## config.mk

```make
export PLATFORM = asap7
export DESIGN_NAME = cordic_share_arbiter
export DESIGN_NICKNAME = d
export VERILOG_FILES = /design/src/rtl/cordic_share_arbiter.sv
export SDC_FILE = /design/constraint.sdc
export NUM_CORES = 1
export LEC_CHECK = 0
export BUFFER_PORTS_ARGS = -buffer_cell BUFx2_ASAP7_75t_R
export CORE_MARGIN = 1.2
export CORE_UTILIZATION = 25
export CORNER = WC
export DETAILED_ROUTE_END_ITERATION = 16
export MAX_ROUTING_LAYER = M5
export PLACE_DENSITY = 0.52
export SLEW_MARGIN = 20
export SYNTH_ARGS = -nofsm -noshare
export SYNTH_HDL_FRONTEND = slang
export SYNTH_SLANG_ARGS = --single-unit
export TNS_END_PERCENT = 30
```

## constraint.sdc

```tcl
# times in ps, capacitances in fF
create_clock -name clock -period 800 [get_ports clock]
set_input_delay 80 -clock clock [delete_from_list [all_inputs] [get_ports clock]]
set_output_delay 80 -clock clock [all_outputs]
set_load 2 [all_outputs]
```

## src/rtl/cordic_share_arbiter.sv

```systemverilog
// cordic_share_arbiter
//   Time-shares a single cordic_unroll1_var core between NUM_REQ requesters.
//   Round-robin arbitration picks one request. The core then gets a one-cycle
//   start pulse, and the arbiter waits for done. The result goes back to the
//   granted requester with a one-cycle strobe. A watchdog turns a missing done
//   into an error response (rsp_err=1, rsp_data all ones).
//
// Ports
//   clock, aclr          : rising-edge clock, asynchronous active-high reset
//   clk_en               : global enable; all state/outputs hold while low
//   req_valid/req_data   : per-requester request and operand (k at [k*DATA_W +: DATA_W])
//   req_ready            : one-hot accept strobe (combinational, IDLE only)
//   rsp_valid/rsp_data   : one-hot response strobe and result
//   rsp_err              : response was produced by the timeout
//   core_aclr/core_clk_en: reset/enable passed straight through to the core
//   core_start/core_dataa: start pulse and registered operand to the core
//   core_result/core_done: core outputs
//   busy                 : operation in progress (state != IDLE)
//   timeout_cnt          : saturating count of timeouts since reset
module cordic_share_arbiter #(
    parameter int NUM_REQ = 4,
    parameter int DATA_W  = 32,
    parameter int TIMEOUT = 64
) (
    input  logic                      clock,
    input  logic                      aclr,
    input  logic                      clk_en,
    input  logic [NUM_REQ-1:0]        req_valid,
    input  logic [NUM_REQ*DATA_W-1:0] req_data,
    output logic [NUM_REQ-1:0]        req_ready,
    output logic [NUM_REQ-1:0]        rsp_valid,
    output logic [DATA_W-1:0]         rsp_data,
    output logic                      rsp_err,
    output logic                      core_aclr,
    output logic                      core_clk_en,
    output logic                      core_start,
    output logic [DATA_W-1:0]         core_dataa,
    input  logic [DATA_W-1:0]         core_result,
    input  logic                      core_done,
    output logic                      busy,
    output logic [7:0]                timeout_cnt
);

    localparam int GW = (NUM_REQ > 1) ? $clog2(NUM_REQ) : 1;
    localparam int CW = (TIMEOUT > 1) ? $clog2(TIMEOUT) : 1;
    localparam logic [NUM_REQ-1:0] ONE_HOT0 = {{(NUM_REQ-1){1'b0}}, 1'b1};

    typedef enum logic [1:0] {
        ST_IDLE,
        ST_ISSUE,
        ST_WAIT,
        ST_RESP
    } state_t;

    state_t          state;
    state_t          state_next;
    logic [GW-1:0]   rr_ptr;
    logic [GW-1:0]   grant;
    logic [GW-1:0]   pick;
    logic [GW-1:0]   scan;
    logic            found;
    logic [CW-1:0]   wait_cnt;
    logic            wait_expired;

    assign core_aclr    = aclr;
    assign core_clk_en  = clk_en;
    assign wait_expired = (wait_cnt == CW'(TIMEOUT - 1));

    // Round-robin search: the first valid requester at or after rr_ptr.
    always_comb begin
        found = 1'b0;
        pick  = '0;
        scan  = '0;
        for (int unsigned i = 0; i < NUM_REQ; i++) begin
            scan = GW'((32'(rr_ptr) + i) % NUM_REQ);
            if (!found && req_valid[scan]) begin
                found = 1'b1;
                pick  = scan;
            end
        end
    end

    // State register
    always_ff @(posedge clock or posedge aclr) begin
        if (aclr) begin
            state <= ST_IDLE;
        end else begin
            state <= state_next;
        end
    end

    // Next-state logic; with clk_en low the state is held
    always_comb begin
        state_next = state;
        if (clk_en) begin
            case (state)
                ST_IDLE:  if (found) state_next = ST_ISSUE;
                ST_ISSUE: state_next = ST_WAIT;   // done deliberately ignored here
                ST_WAIT:  if (core_done || wait_expired) state_next = ST_RESP;
                ST_RESP:  state_next = ST_IDLE;
                default:  state_next = ST_IDLE;
            endcase
        end
    end

    // Outputs
    always_comb begin
        busy      = (state != ST_IDLE);
        req_ready = '0;
        if (state == ST_IDLE && clk_en && !aclr && found) begin
            req_ready = ONE_HOT0 << pick;
        end
    end

    // Registered datapath. Pulses are derived from state_next, so they stretch
    // across frozen cycles together with the state.
    always_ff @(posedge clock or posedge aclr) begin
        if (aclr) begin
            rr_ptr      <= '0;
            grant       <= '0;
            core_start  <= 1'b0;
            core_dataa  <= '0;
            rsp_valid   <= '0;
            rsp_data    <= '0;
            rsp_err     <= 1'b0;
            timeout_cnt <= '0;
            wait_cnt    <= '0;
        end else if (clk_en) begin
            core_start <= (state_next == ST_ISSUE);
            rsp_valid  <= (state_next == ST_RESP) ? (ONE_HOT0 << grant) : '0;
            case (state)
                ST_IDLE: begin
                    if (found) begin
                        grant      <= pick;
                        core_dataa <= req_data[int'(pick)*DATA_W +: DATA_W];
                    end
                end
                ST_ISSUE: begin
                    wait_cnt <= '0;
                end
                ST_WAIT: begin
                    if (core_done) begin
                        rsp_data <= core_result;
                        rsp_err  <= 1'b0;
                    end else if (wait_expired) begin
                        rsp_data <= '1;
                        rsp_err  <= 1'b1;
                        if (timeout_cnt != 8'hFF) begin
                            timeout_cnt <= timeout_cnt + 8'd1;
                        end
                    end else begin
                        wait_cnt <= wait_cnt + 1'b1;
                    end
                end
                ST_RESP: begin
                    rr_ptr <= (grant == GW'(NUM_REQ - 1)) ? '0 : grant + 1'b1;
                end
                default: ;
            endcase
        end
    end

endmodule

```

==> results.ini, run 1 <==
[critical_path]
crit_path_start_kind=flip-flop
crit_arrival_ps=594
cp_max_fo=33
ff2ff_setup_slack_ps=246
rr_endpoint=core_dataa[25]
worstSetupPathType=flip-flop to output pin
crit_required_ps=720
ff2ff_path_depth=5
critPathCaptureType=output pin
rr_startpoint=rr_ptr[1]

[synth]
synth_top_area_share_pct=41.17
yosysTopAreaCell=DFFASRHQNx1
synth_cell_types=33
ys.flop_type=DFFASRHQNx1
synth_seq_area_share_pct=41.17
synthAdderAreaFrac_pct=0
ys_warn_count=1
synth_comb_area_leader=compound AO/OA/AOI/OAI gates
synth-seq-cells=90
netlist_area_sq_um=82.87
yosys-top-cells-area=DFFASRHQNx1 41%, OA21x2 12%, OA211x2 9.7%
syn_avg_cell_area_sq_um=0.1363
synthXorXnorAreaFrac_pct=1.196
synth_async_sr_flop_share_pct=100.0
synthCells=608
synth.top_cells.by_count=101 x OA21x2, 96 x INVx1, 90 x DFFASRHQNx1, 69 x OA211x2, 46 x BUFx2
synth-compound-area-share_pct=36.96
synth_most_common_cell=OA21x2
synth-simple-area-share_pct=9.852

[placement]
placed_area_sq_um=105.4
hpwl_mm=1.881
gp_routability_congestion=0.5696
dp_cells=1037
io_buffers=252

[clocking]
clkLatencyLatePin_ps=96
cts-root-buf=BUFx4
cts_tree=done
cts_max_level=3
clock_sinks=90
path_clk_slew_ps=43
clock_path_buffers=2
numCtsBuffers=9

[hold_path]
holdPathEnd=core_start
hold_path_class=input port to flip-flop
whs_path_depth=2
min-delay-start=clk_en

[power_and_ir_drop]
leakagePower_uw=1.062
powerDensity_nw_per_um2=5287
ir_drop_mv=1.204

[route]
vias_per_cell=6.854
drt-initial-drc-count=151
drt_wl_total_mm=2.556
wl_m3_mm=1.071
antenna_left=0
firstDrtPassIters=4
wl_m2_mm=1.065
route.vias.total=7245
routedWlPerCell_um=2.418
drc=0
dr_wl_m4_um=308

[sta]
worst_clock_skew_ps=7.303
setup_viol=0
tns_ps=0
max-slew-margin-rel_pct=28.69
tightest_slew_ps=228.2
maxSlewViolCount=0
min_period_ps=673.6
fmax_mhz=1485
rsz0062_at_grt=no
hold_viol=0
finalCritPeriodShare_pct=84.20

[cells_and_area]
diodes=0
stdcell_count=1057
drive_above_1_share_pct=52.22
fin_nets=1088
area_growth_pct=29.86
stdcell_area_sq_um=107.6
post-route-util_pct=33.28

[grt]
grt_pass1_vias=6534
grt_pass1_wl_mm=3.756
grt_overflow=0
grt_max_degree=66
grtUsageTotal_pct=9.156

[floorplan]
io_pins=253
coreArea_sq_um=323.3
die_w_um=20.61
start_util_pct=25.63
die_area_sq_um=424.6
dieHeight_um=20.61
row_count=66

[run_status]
run_status=finished clean

[run]
max_cap_violations=0

==> where the power goes <==
| group | total (uW) | switching, uW | leakage, uW | internal (uW) |
|---|---|---|---|---|
| sequential | 186 | 20.5 | 0.237 | 165 |
| clock | 63.1 | 36.4 | 0.0285 | 26.7 |
| combinational | 320 | 154 | 0.796 | 165 |
| total | 569 | 211 | 1.06 | 357 |
==> critical path, cell delays in order, from the launching register on <==
cell and delay (ps):
DFFASRHQNx1 148, NAND2x1 56, OA211x2 121, OA21x2 87, AND3x1 46, BUFx2 34
==> cells by family after synthesis <==
| family | after synthesis |
|---|---|
| buf+inv | 153 |
| other cells | 1 |
| compound gates | 269 |
| flops | 90 |
| simple gates | 89 |
| xor+xnor | 6 |
==> state kept, by name, indices dropped and copies added (netlist names) <==
| name | flops |
|---|---|
| core_dataa | 32 |
| rsp_data | 32 |
| timeout_cnt | 8 |
| wait_cnt | 6 |
| rsp_valid | 4 |
| grant | 2 |
| rr_ptr | 2 |
| state | 2 |
| core_start | 1 |
| rsp_err | 1 |
==> worst max path at each step <==
stage,from,to,slack (ps),cells past startpoint
5_1_grt,rr_ptr[0],req_ready[1],100,5
2_1_floorplan,aclr,req_ready[1],9,3
3_5_place_dp,req_valid[1],req_ready[1],172,7
6_report,rr_ptr[0],req_ready[1],126,5
4_1_cts,rr_ptr[0],req_ready[1],123,5
3_3_place_gp,req_valid[1],req_ready[1],171,7
==> cell type report <==
type                            count  area, sq um
Fill cell                        1642        215.7
Tap cell                          132        3.849
Timing Repair Buffer              269        19.97
Inverter                           96        4.243
Clock buffer                       13        1.443
Tie cell                           90        3.937
Sequential cell                    90        34.12
Multi-Input combinational cell    364        39.79
Clock inverter                      3       0.2624
==> metrics by stage <==
stage,worst slack (ps),total power [uW],hold WS (ps)
finish,126.4,569.0,10.18
floorplan,8.924,434.9,72.64
detailed placement,172.2,510.5,84.34
CTS,123.0,573.9,6.643
global placement,171.1,508.4,83.83
global route,100.2,595.5,3.640
==> routing by layer <==
layer | vias up | track usage, % | part of all wire, %
M1 | 2702 | - | -
M2 | 3917 | 16.64 | 42
M3 | 506 | 12.36 | 42
M4 | 120 | 3.494 | 12
M5 | 0 | 2.259 | 4.3
M6 | 0 | - | 0
M7 | - | - | 0
==> what timing repair did <==
| action | 4_1_cts | 5_1_grt |
|---|---|---|
| resized for setup | 0 | 0 |
| setup buffers | 0 | 0 |
| hold buffers | 2 | 0 |
| hold endpoints to repair | 5 | 0 |
==> placed cells by master, fill, tap and decap left out, types with 2 or more instances in the layout <==
cell type	synthesis	routed
AO221x1	29	29
XNOR2x2	3	3
NOR3x1	2	2
XNOR2x1	2	2
AND2x2	9	9
NOR2x1	6	6
OA21x2	101	101
BUFx10	0	3
OR3x1	39	39
AO32x1	11	11
OAI21x1	5	5
TIEHIx1	1	90
BUFx3	4	4
INVx4	0	2
DFFASRHQNx1	90	90
OA211x2	69	69
BUFx4	0	9
INVx1	96	95
NAND2x1	12	12
OR4x1	7	7
AO22x1	2	2
AO21x1	40	40
BUFx2	46	264
OR2x2	2	2
AND3x1	8	8
OA31x2	8	8
No activity file was read; power rests on OpenSTA's default activity.
==> run 2, diff against run 1 <==
PLACE_DENSITY = 0.53   (was 0.52)
clock period = 615 ps   (was 800 ps; I/O delays follow)
==> results.ini, run 2 (synthesis gave the netlist of run 1 again) <==
[cells_and_area]
fin_nets=1100  ; was 1088
multiInputGateArea_sq_um=39.79  ; unchanged
layout_commonest_cell=BUFx2  ; unchanged
reg.largest.list=core_dataa x32, rsp_data x32, timeout_cnt x8  ; unchanged
area_growth_pct=31.37  ; was 29.86%
nFillCells=1636  ; was 1642
diodes=0  ; unchanged
drive_above_1_share_pct=52.93  ; was 52.22%
final_cell_mix=274 x BUFx2, 101 x OA21x2, 94 x INVx1  ; was 264 x BUFx2, 101 x OA21x2, 95 x INVx1
seq_area_sq_um=34.12  ; unchanged

[route]
firstDrtPassIters=4  ; unchanged
routedWlPerCell_um=2.417  ; was 2.418 um
route.vias.total=7305  ; was 7245
wl_m3_mm=1.090  ; was 1.071 mm
drt_wl_total_mm=2.584  ; was 2.556 mm
wl_m2_mm=1.063  ; was 1.065 mm
drt-initial-drc-count=214  ; was 151
drc=0  ; unchanged
antenna_left=0  ; unchanged
vias_per_cell=6.833  ; was 6.854
dr_wl_m4_um=310  ; was 308 um

[critical_path]
cp_slowest_cell=DFFASRHQNx1  ; unchanged
crit_chain=BUFx2 -> AO22x1 -> OA211x2 -> AND2x2 -> BUFx2  ; was NAND2x1 -> OA211x2 -> OA21x2 -> AND3x1 -> BUFx2
crit_buf_inv=2  ; was 1
crit_arrival_ps=509  ; was 594 ps
crit_path_start_kind=flip-flop  ; unchanged
cp_max_fo=26  ; was 33
critPathCaptureType=output pin  ; unchanged
crit_family=compound AO/OA/AOI/OAI gates  ; unchanged
crit_required_ps=554  ; was 720 ps
max_stage_delay_ps=126  ; was 148 ps
worstSetupPathType=flip-flop to output pin  ; unchanged
cpMostUsedCell=BUFx2

[sta]
finalCritPeriodShare_pct=92.77
min_period_ps=570.6
worst_clock_skew_ps=7.490  ; was 7.303 ps
tns_ps=0  ; unchanged
tightest_slew_ps=239.3  ; was 228.2 ps
fmax_mhz=1753
maxSlewViolCount=0  ; unchanged
setup_viol=0  ; unchanged
hold_viol=0  ; unchanged
max-slew-margin-rel_pct=25.23  ; was 28.69%
rsz0062_at_grt=no  ; unchanged

[floorplan]
start_util_pct=25.63  ; unchanged
die_w_um=20.61  ; unchanged
die_area_sq_um=424.6  ; unchanged
coreArea_sq_um=323.3  ; unchanged
row_count=66  ; unchanged
dieHeight_um=20.61  ; unchanged
io_pins=253  ; unchanged

[clocking]
clock_path_buffers=2  ; unchanged
cts_max_level=3  ; unchanged
post_cts_resized=0  ; unchanged
cts-root-buf=BUFx4  ; unchanged
clock_sinks=90  ; unchanged
cts_tree=done  ; unchanged
path_clk_slew_ps=43  ; about the same
clkLatencyLatePin_ps=98  ; was 96 ps
numCtsBuffers=9  ; unchanged

[power_and_ir_drop]
ir_drop_mv=1.656  ; was 1.204 mV
leakagePower_uw=1.078  ; was 1.062 uW
powerDensity_nw_per_um2=6929  ; was 5287 nW/um^2
power.total_uw=754.3  ; was 569.0 uW

[run_status]
run_status=finished clean  ; unchanged

[placement]
hpwl_mm=1.899  ; was 1.881 mm
gp_routability_congestion=0.5686  ; was 0.5696
io_buffers=252  ; unchanged

[hold_path]
hold_path_class=input port to async pin  ; was input port to flip-flop

[grt]
grtUsageTotal_pct=9.281  ; was 9.156%
grt_pass1_wl_mm=3.809  ; was 3.756 mm
grt_max_degree=61  ; was 66
grt_overflow=0  ; unchanged
grt_pass1_vias=6611  ; was 6534

[run]
max_cap_violations=0  ; unchanged

-- run 2: tightest hold or removal path, stage by stage --
cell,delay (ps)
BUFx2,23
BUFx2,32
INVx4,47
-- run 2: area by class of cell --
type | instances | share of cell area (%)
clock inverters | 4 | 0.5223
multi-input cells | 364 | 36.55
tie cells | 90 | 3.616
clock buffers | 12 | 1.379
repair buffers | 281 | 19.15
inverters | 96 | 3.911
well taps | 132 | 3.536
flip-flops and latches | 90 | 31.34
-- run 2: through the flow --
stage | std cells | cell area [sq um] | setup WS (ps) | util, % | hold WS, ps
after global routing | 1069 | 108.9 | 22.78 | 33.67 | 8.427
after floorplan | 697 | 86.78 | 121.9 | - | 54.14
after global placement | 1040 | 105.7 | 85.29 | 32.71 | 83.76
after detailed placement | 1042 | 106.0 | 89.08 | 32.78 | 85.42
final | 1069 | 108.9 | 44.44 | 33.67 | 12.73
after CTS | 1065 | 108.6 | 8.677 | 33.58 | 0.7547
-- run 2: power breakdown --
part	internal, uW	switching, uW
Clock	38.5	49.4
Combinational	220	207
Sequential	215	23.0
-- run 2: metal layers --
layer / share of wire, % / GRT usage [%] / vias up
M2: 41 / 16.76 / 3914
M5: 4.6 / 2.419 / 0
M3: 42 / 12.34 / 536
M7: 0 / - / -
M6: 0 / - / 0
M4: 12 / 3.765 / 128
M1: - / - / 2727
-- run 2: what timing repair did --
action | in CTS | in global routing
hold buffers | 3 | 1
setup buffers | 4 | 3
endpoints found under the hold margin | 33 | 1
pin swaps | 0 | 0
setup endpoints to repair | 1 | 1
-- run 2: worst paths after layout --
path | start | end | slack (ps) | cells after the start
setup / recovery | rr_ptr[0] | req_ready[2] | 44 | 5
hold / removal | aclr | core_dataa[25] | 13 | 3
setup reg to reg | wait_cnt[2] | state[0] | 83 | 5
hold reg to reg | core_start | core_start | 84 | 1
max in group asynchronous | aclr | wait_cnt[1] | 412 | 4
min in group clock | clk_en | core_start | 15 | 3
==> run 3, diff against run 2 <==
BUFFER_PORTS_ARGS = -buffer_cell BUFx4_ASAP7_75t_R   (was -buffer_cell BUFx2_ASAP7_75t_R)
==> results.ini, run 3 (synthesis gave the netlist of run 1 again) <==
[run_status]
run_status=finished clean  ; unchanged

[power_and_ir_drop]
seqPwrFrac_pct=30.9  ; was 31.6%
switchingPower_uw=277.2  ; was 279.6 uW
leakagePower_uw=1.248  ; was 1.078 uW
ir_drop_mv=1.527  ; was 1.656 mV
p_sw_share_pct=35.71  ; was 37.07%
pwr-share-clk_pct=10.0  ; was 11.7%
power.internal_uw=497.9  ; was 473.6 uW
powerDensity_nw_per_um2=6743  ; was 6929 nW/um^2
power.total_uw=776.3  ; was 754.3 uW
p_comb_share_pct=59.1  ; was 56.8%

[route]
routedWlPerCell_um=2.474  ; was 2.417 um
antenna_left=0  ; unchanged
drc=0  ; unchanged
drt_wl_total_mm=2.627  ; was 2.584 mm
drt-initial-drc-count=198  ; was 214
vias_per_cell=6.823  ; was 6.833
firstDrtPassIters=4  ; unchanged
route.vias.total=7246  ; was 7305

[critical_path]
cpMostUsedCell=AND2x2  ; was BUFx2
startpoint=rr_ptr[0]  ; unchanged
crit_chain=NAND2x1 -> AND2x2 -> OA211x2 -> AND2x2 -> BUFx4  ; was BUFx2 -> AO22x1 -> OA211x2 -> AND2x2 -> BUFx2
crit_path_start_kind=flip-flop  ; unchanged
cp_max_fo=26  ; unchanged
crit_required_ps=554  ; about the same
cp_slowest_cell=DFFASRHQNx1  ; unchanged
crit_arrival_ps=519  ; was 509 ps
worstSetupPathType=flip-flop to output pin  ; unchanged
crit_family=flip-flops  ; was compound AO/OA/AOI/OAI gates
max_stage_delay_ps=148  ; was 126 ps
rr_startpoint=wait_cnt[2]  ; unchanged
crit_buf_inv=1  ; was 2
critPathCaptureType=output pin  ; unchanged

[sta]
maxSlewViolCount=0  ; unchanged
worst_clock_skew_ps=6.543  ; was 7.490 ps
tns_ps=0  ; unchanged
hold_viol=0  ; unchanged
max-slew-margin-rel_pct=31.38  ; was 25.23%
rsz0062_at_grt=no  ; unchanged
tightest_slew_ps=219.6  ; was 239.3 ps
fmax_mhz=1722  ; was 1753 MHz
setup_viol=0  ; unchanged
holdWs_ps=10.21  ; was 12.73 ps
min_period_ps=580.9  ; was 570.6 ps
finalCritPeriodShare_pct=94.45  ; was 92.77%

[floorplan]
dieHeight_um=20.61  ; unchanged
coreArea_sq_um=323.3  ; unchanged
row_count=66  ; unchanged
die_w_um=20.61  ; unchanged
io_pins=253  ; unchanged
start_util_pct=25.63  ; unchanged
die_area_sq_um=424.6  ; unchanged

[cells_and_area]
area_growth_pct=38.92  ; was 31.37%
stdcell_count=1062  ; was 1069
reg.largest.list=core_dataa x32, rsp_data x32, timeout_cnt x8  ; unchanged
layout_commonest_cell=BUFx4  ; was BUFx2
drive_above_1_share_pct=52.47  ; was 52.93%
fin_nets=1094  ; was 1100
diodes=0  ; unchanged
final_cell_mix=261 x BUFx4, 101 x OA21x2, 95 x INVx1  ; was 274 x BUFx2, 101 x OA21x2, 94 x INVx1

[placement]
dp_cells=1041  ; was 1042
hpwl_mm=1.955  ; was 1.899 mm
io_buffers=252  ; unchanged
gp_routability_congestion=0.5876  ; was 0.5686

[grt]
grtUsageTotal_pct=9.511  ; was 9.281%
grt_max_degree=46  ; was 61
grt_pass1_wl_mm=3.873  ; was 3.809 mm
grt_overflow=0  ; unchanged
grt_pass1_vias=6634  ; was 6611

[hold_path]
hold_path_class=input port to flip-flop  ; was input port to async pin
min-delay-start=core_done

[clocking]
numCtsBuffers=9  ; unchanged
cts_max_level=3  ; unchanged
clkLatencyLatePin_ps=96  ; was 98 ps
path_clk_slew_ps=40  ; was 43 ps
clock_sinks=90  ; unchanged
cts-root-buf=BUFx4  ; unchanged
clock_path_buffers=2  ; unchanged
cts_tree=done  ; unchanged

[run]
max_cap_violations=0  ; unchanged

## run 3: cell count changes in the layout (fill, tap and decap cells not counted), moves of 2 or more
| cell | previous run | this run |
|---|---|---|
| BUFx2 | 274 | 17 |
| BUFx3 | 1 | 3 |
| BUFx4 | 9 | 261 |
| BUFx4f | 2 | 0 |
| INVx3 | 1 | 3 |
| INVx4 | 3 | 1 |
## run 3: final timing paths
path                                   to  slack, ps  cells past startpoint
setup / recovery             req_ready[2]         34                      5
min in group asynchronous  core_dataa[30]         24                      3
setup reg to reg                 state[0]         82                      5
hold reg to reg                core_start         84                      1
hold / removal                    rsp_err         10                      3
max in group asynchronous         rsp_err        412                      4
## run 3: power groups by stage
stage	Combinational (uW)	Clock, uW	Sequential (uW)
2_1_floorplan	325	0	240
3_3_place_gp	458	0	246
3_5_place_dp	458	0	246
4_1_cts	464	80.5	240
5_1_grt	482	84.8	243
6_report	459	77.4	240
## run 3: worst register-to-register path: cells and delay by family, from the launching register on
kind / cells / stage delay, ps
and+or+nand+nor: 2 / 216
AOI/OAI and AO/OA: 2 / 150
DFF: 1 / 126
buffers and inverters: 1 / 15
## run 3: layer usage
metal	routed length, um	global-route usage (%)
M3	1117	12.92
M6	0	-
M7	0	-
M2	1084	16.85
M4	298	3.593
M5	127	2.758
## run 3: what timing repair did
item / 4_1_cts / 5_1_grt
setup buffers: 3 / 0
endpoints found under the hold margin: 30 / 0
resized for setup: 0 / 0
hold buffers: 3 / 0
setup endpoints to repair: 1 / 0
## run 3: per-stage QoR
stage | setup slack [ps] | instance area [sq um] | utilization (%)
finish | 34.11 | 115.1 | 35.61
global route | 10.59 | 115.1 | 35.61
CTS | 29.19 | 115.1 | 35.61
detailed placement | 84.53 | 113.2 | 35.00
global placement | 82.02 | 113.2 | 35.00
floorplan | 121.9 | 86.78 | -
## run 3: cell type report
| class | count | area, sq um |
|---|---|---|
| fill | 1637 | 208.2 |
| multi-input combinational | 364 | 39.79 |
| sequential | 90 | 34.12 |
| timing repair buffer | 275 | 27.67 |
| inverter | 96 | 4.243 |
| tie | 90 | 3.937 |
| tap | 132 | 3.849 |
| clock buffer | 11 | 1.196 |
| clock inverter | 4 | 0.3208 |
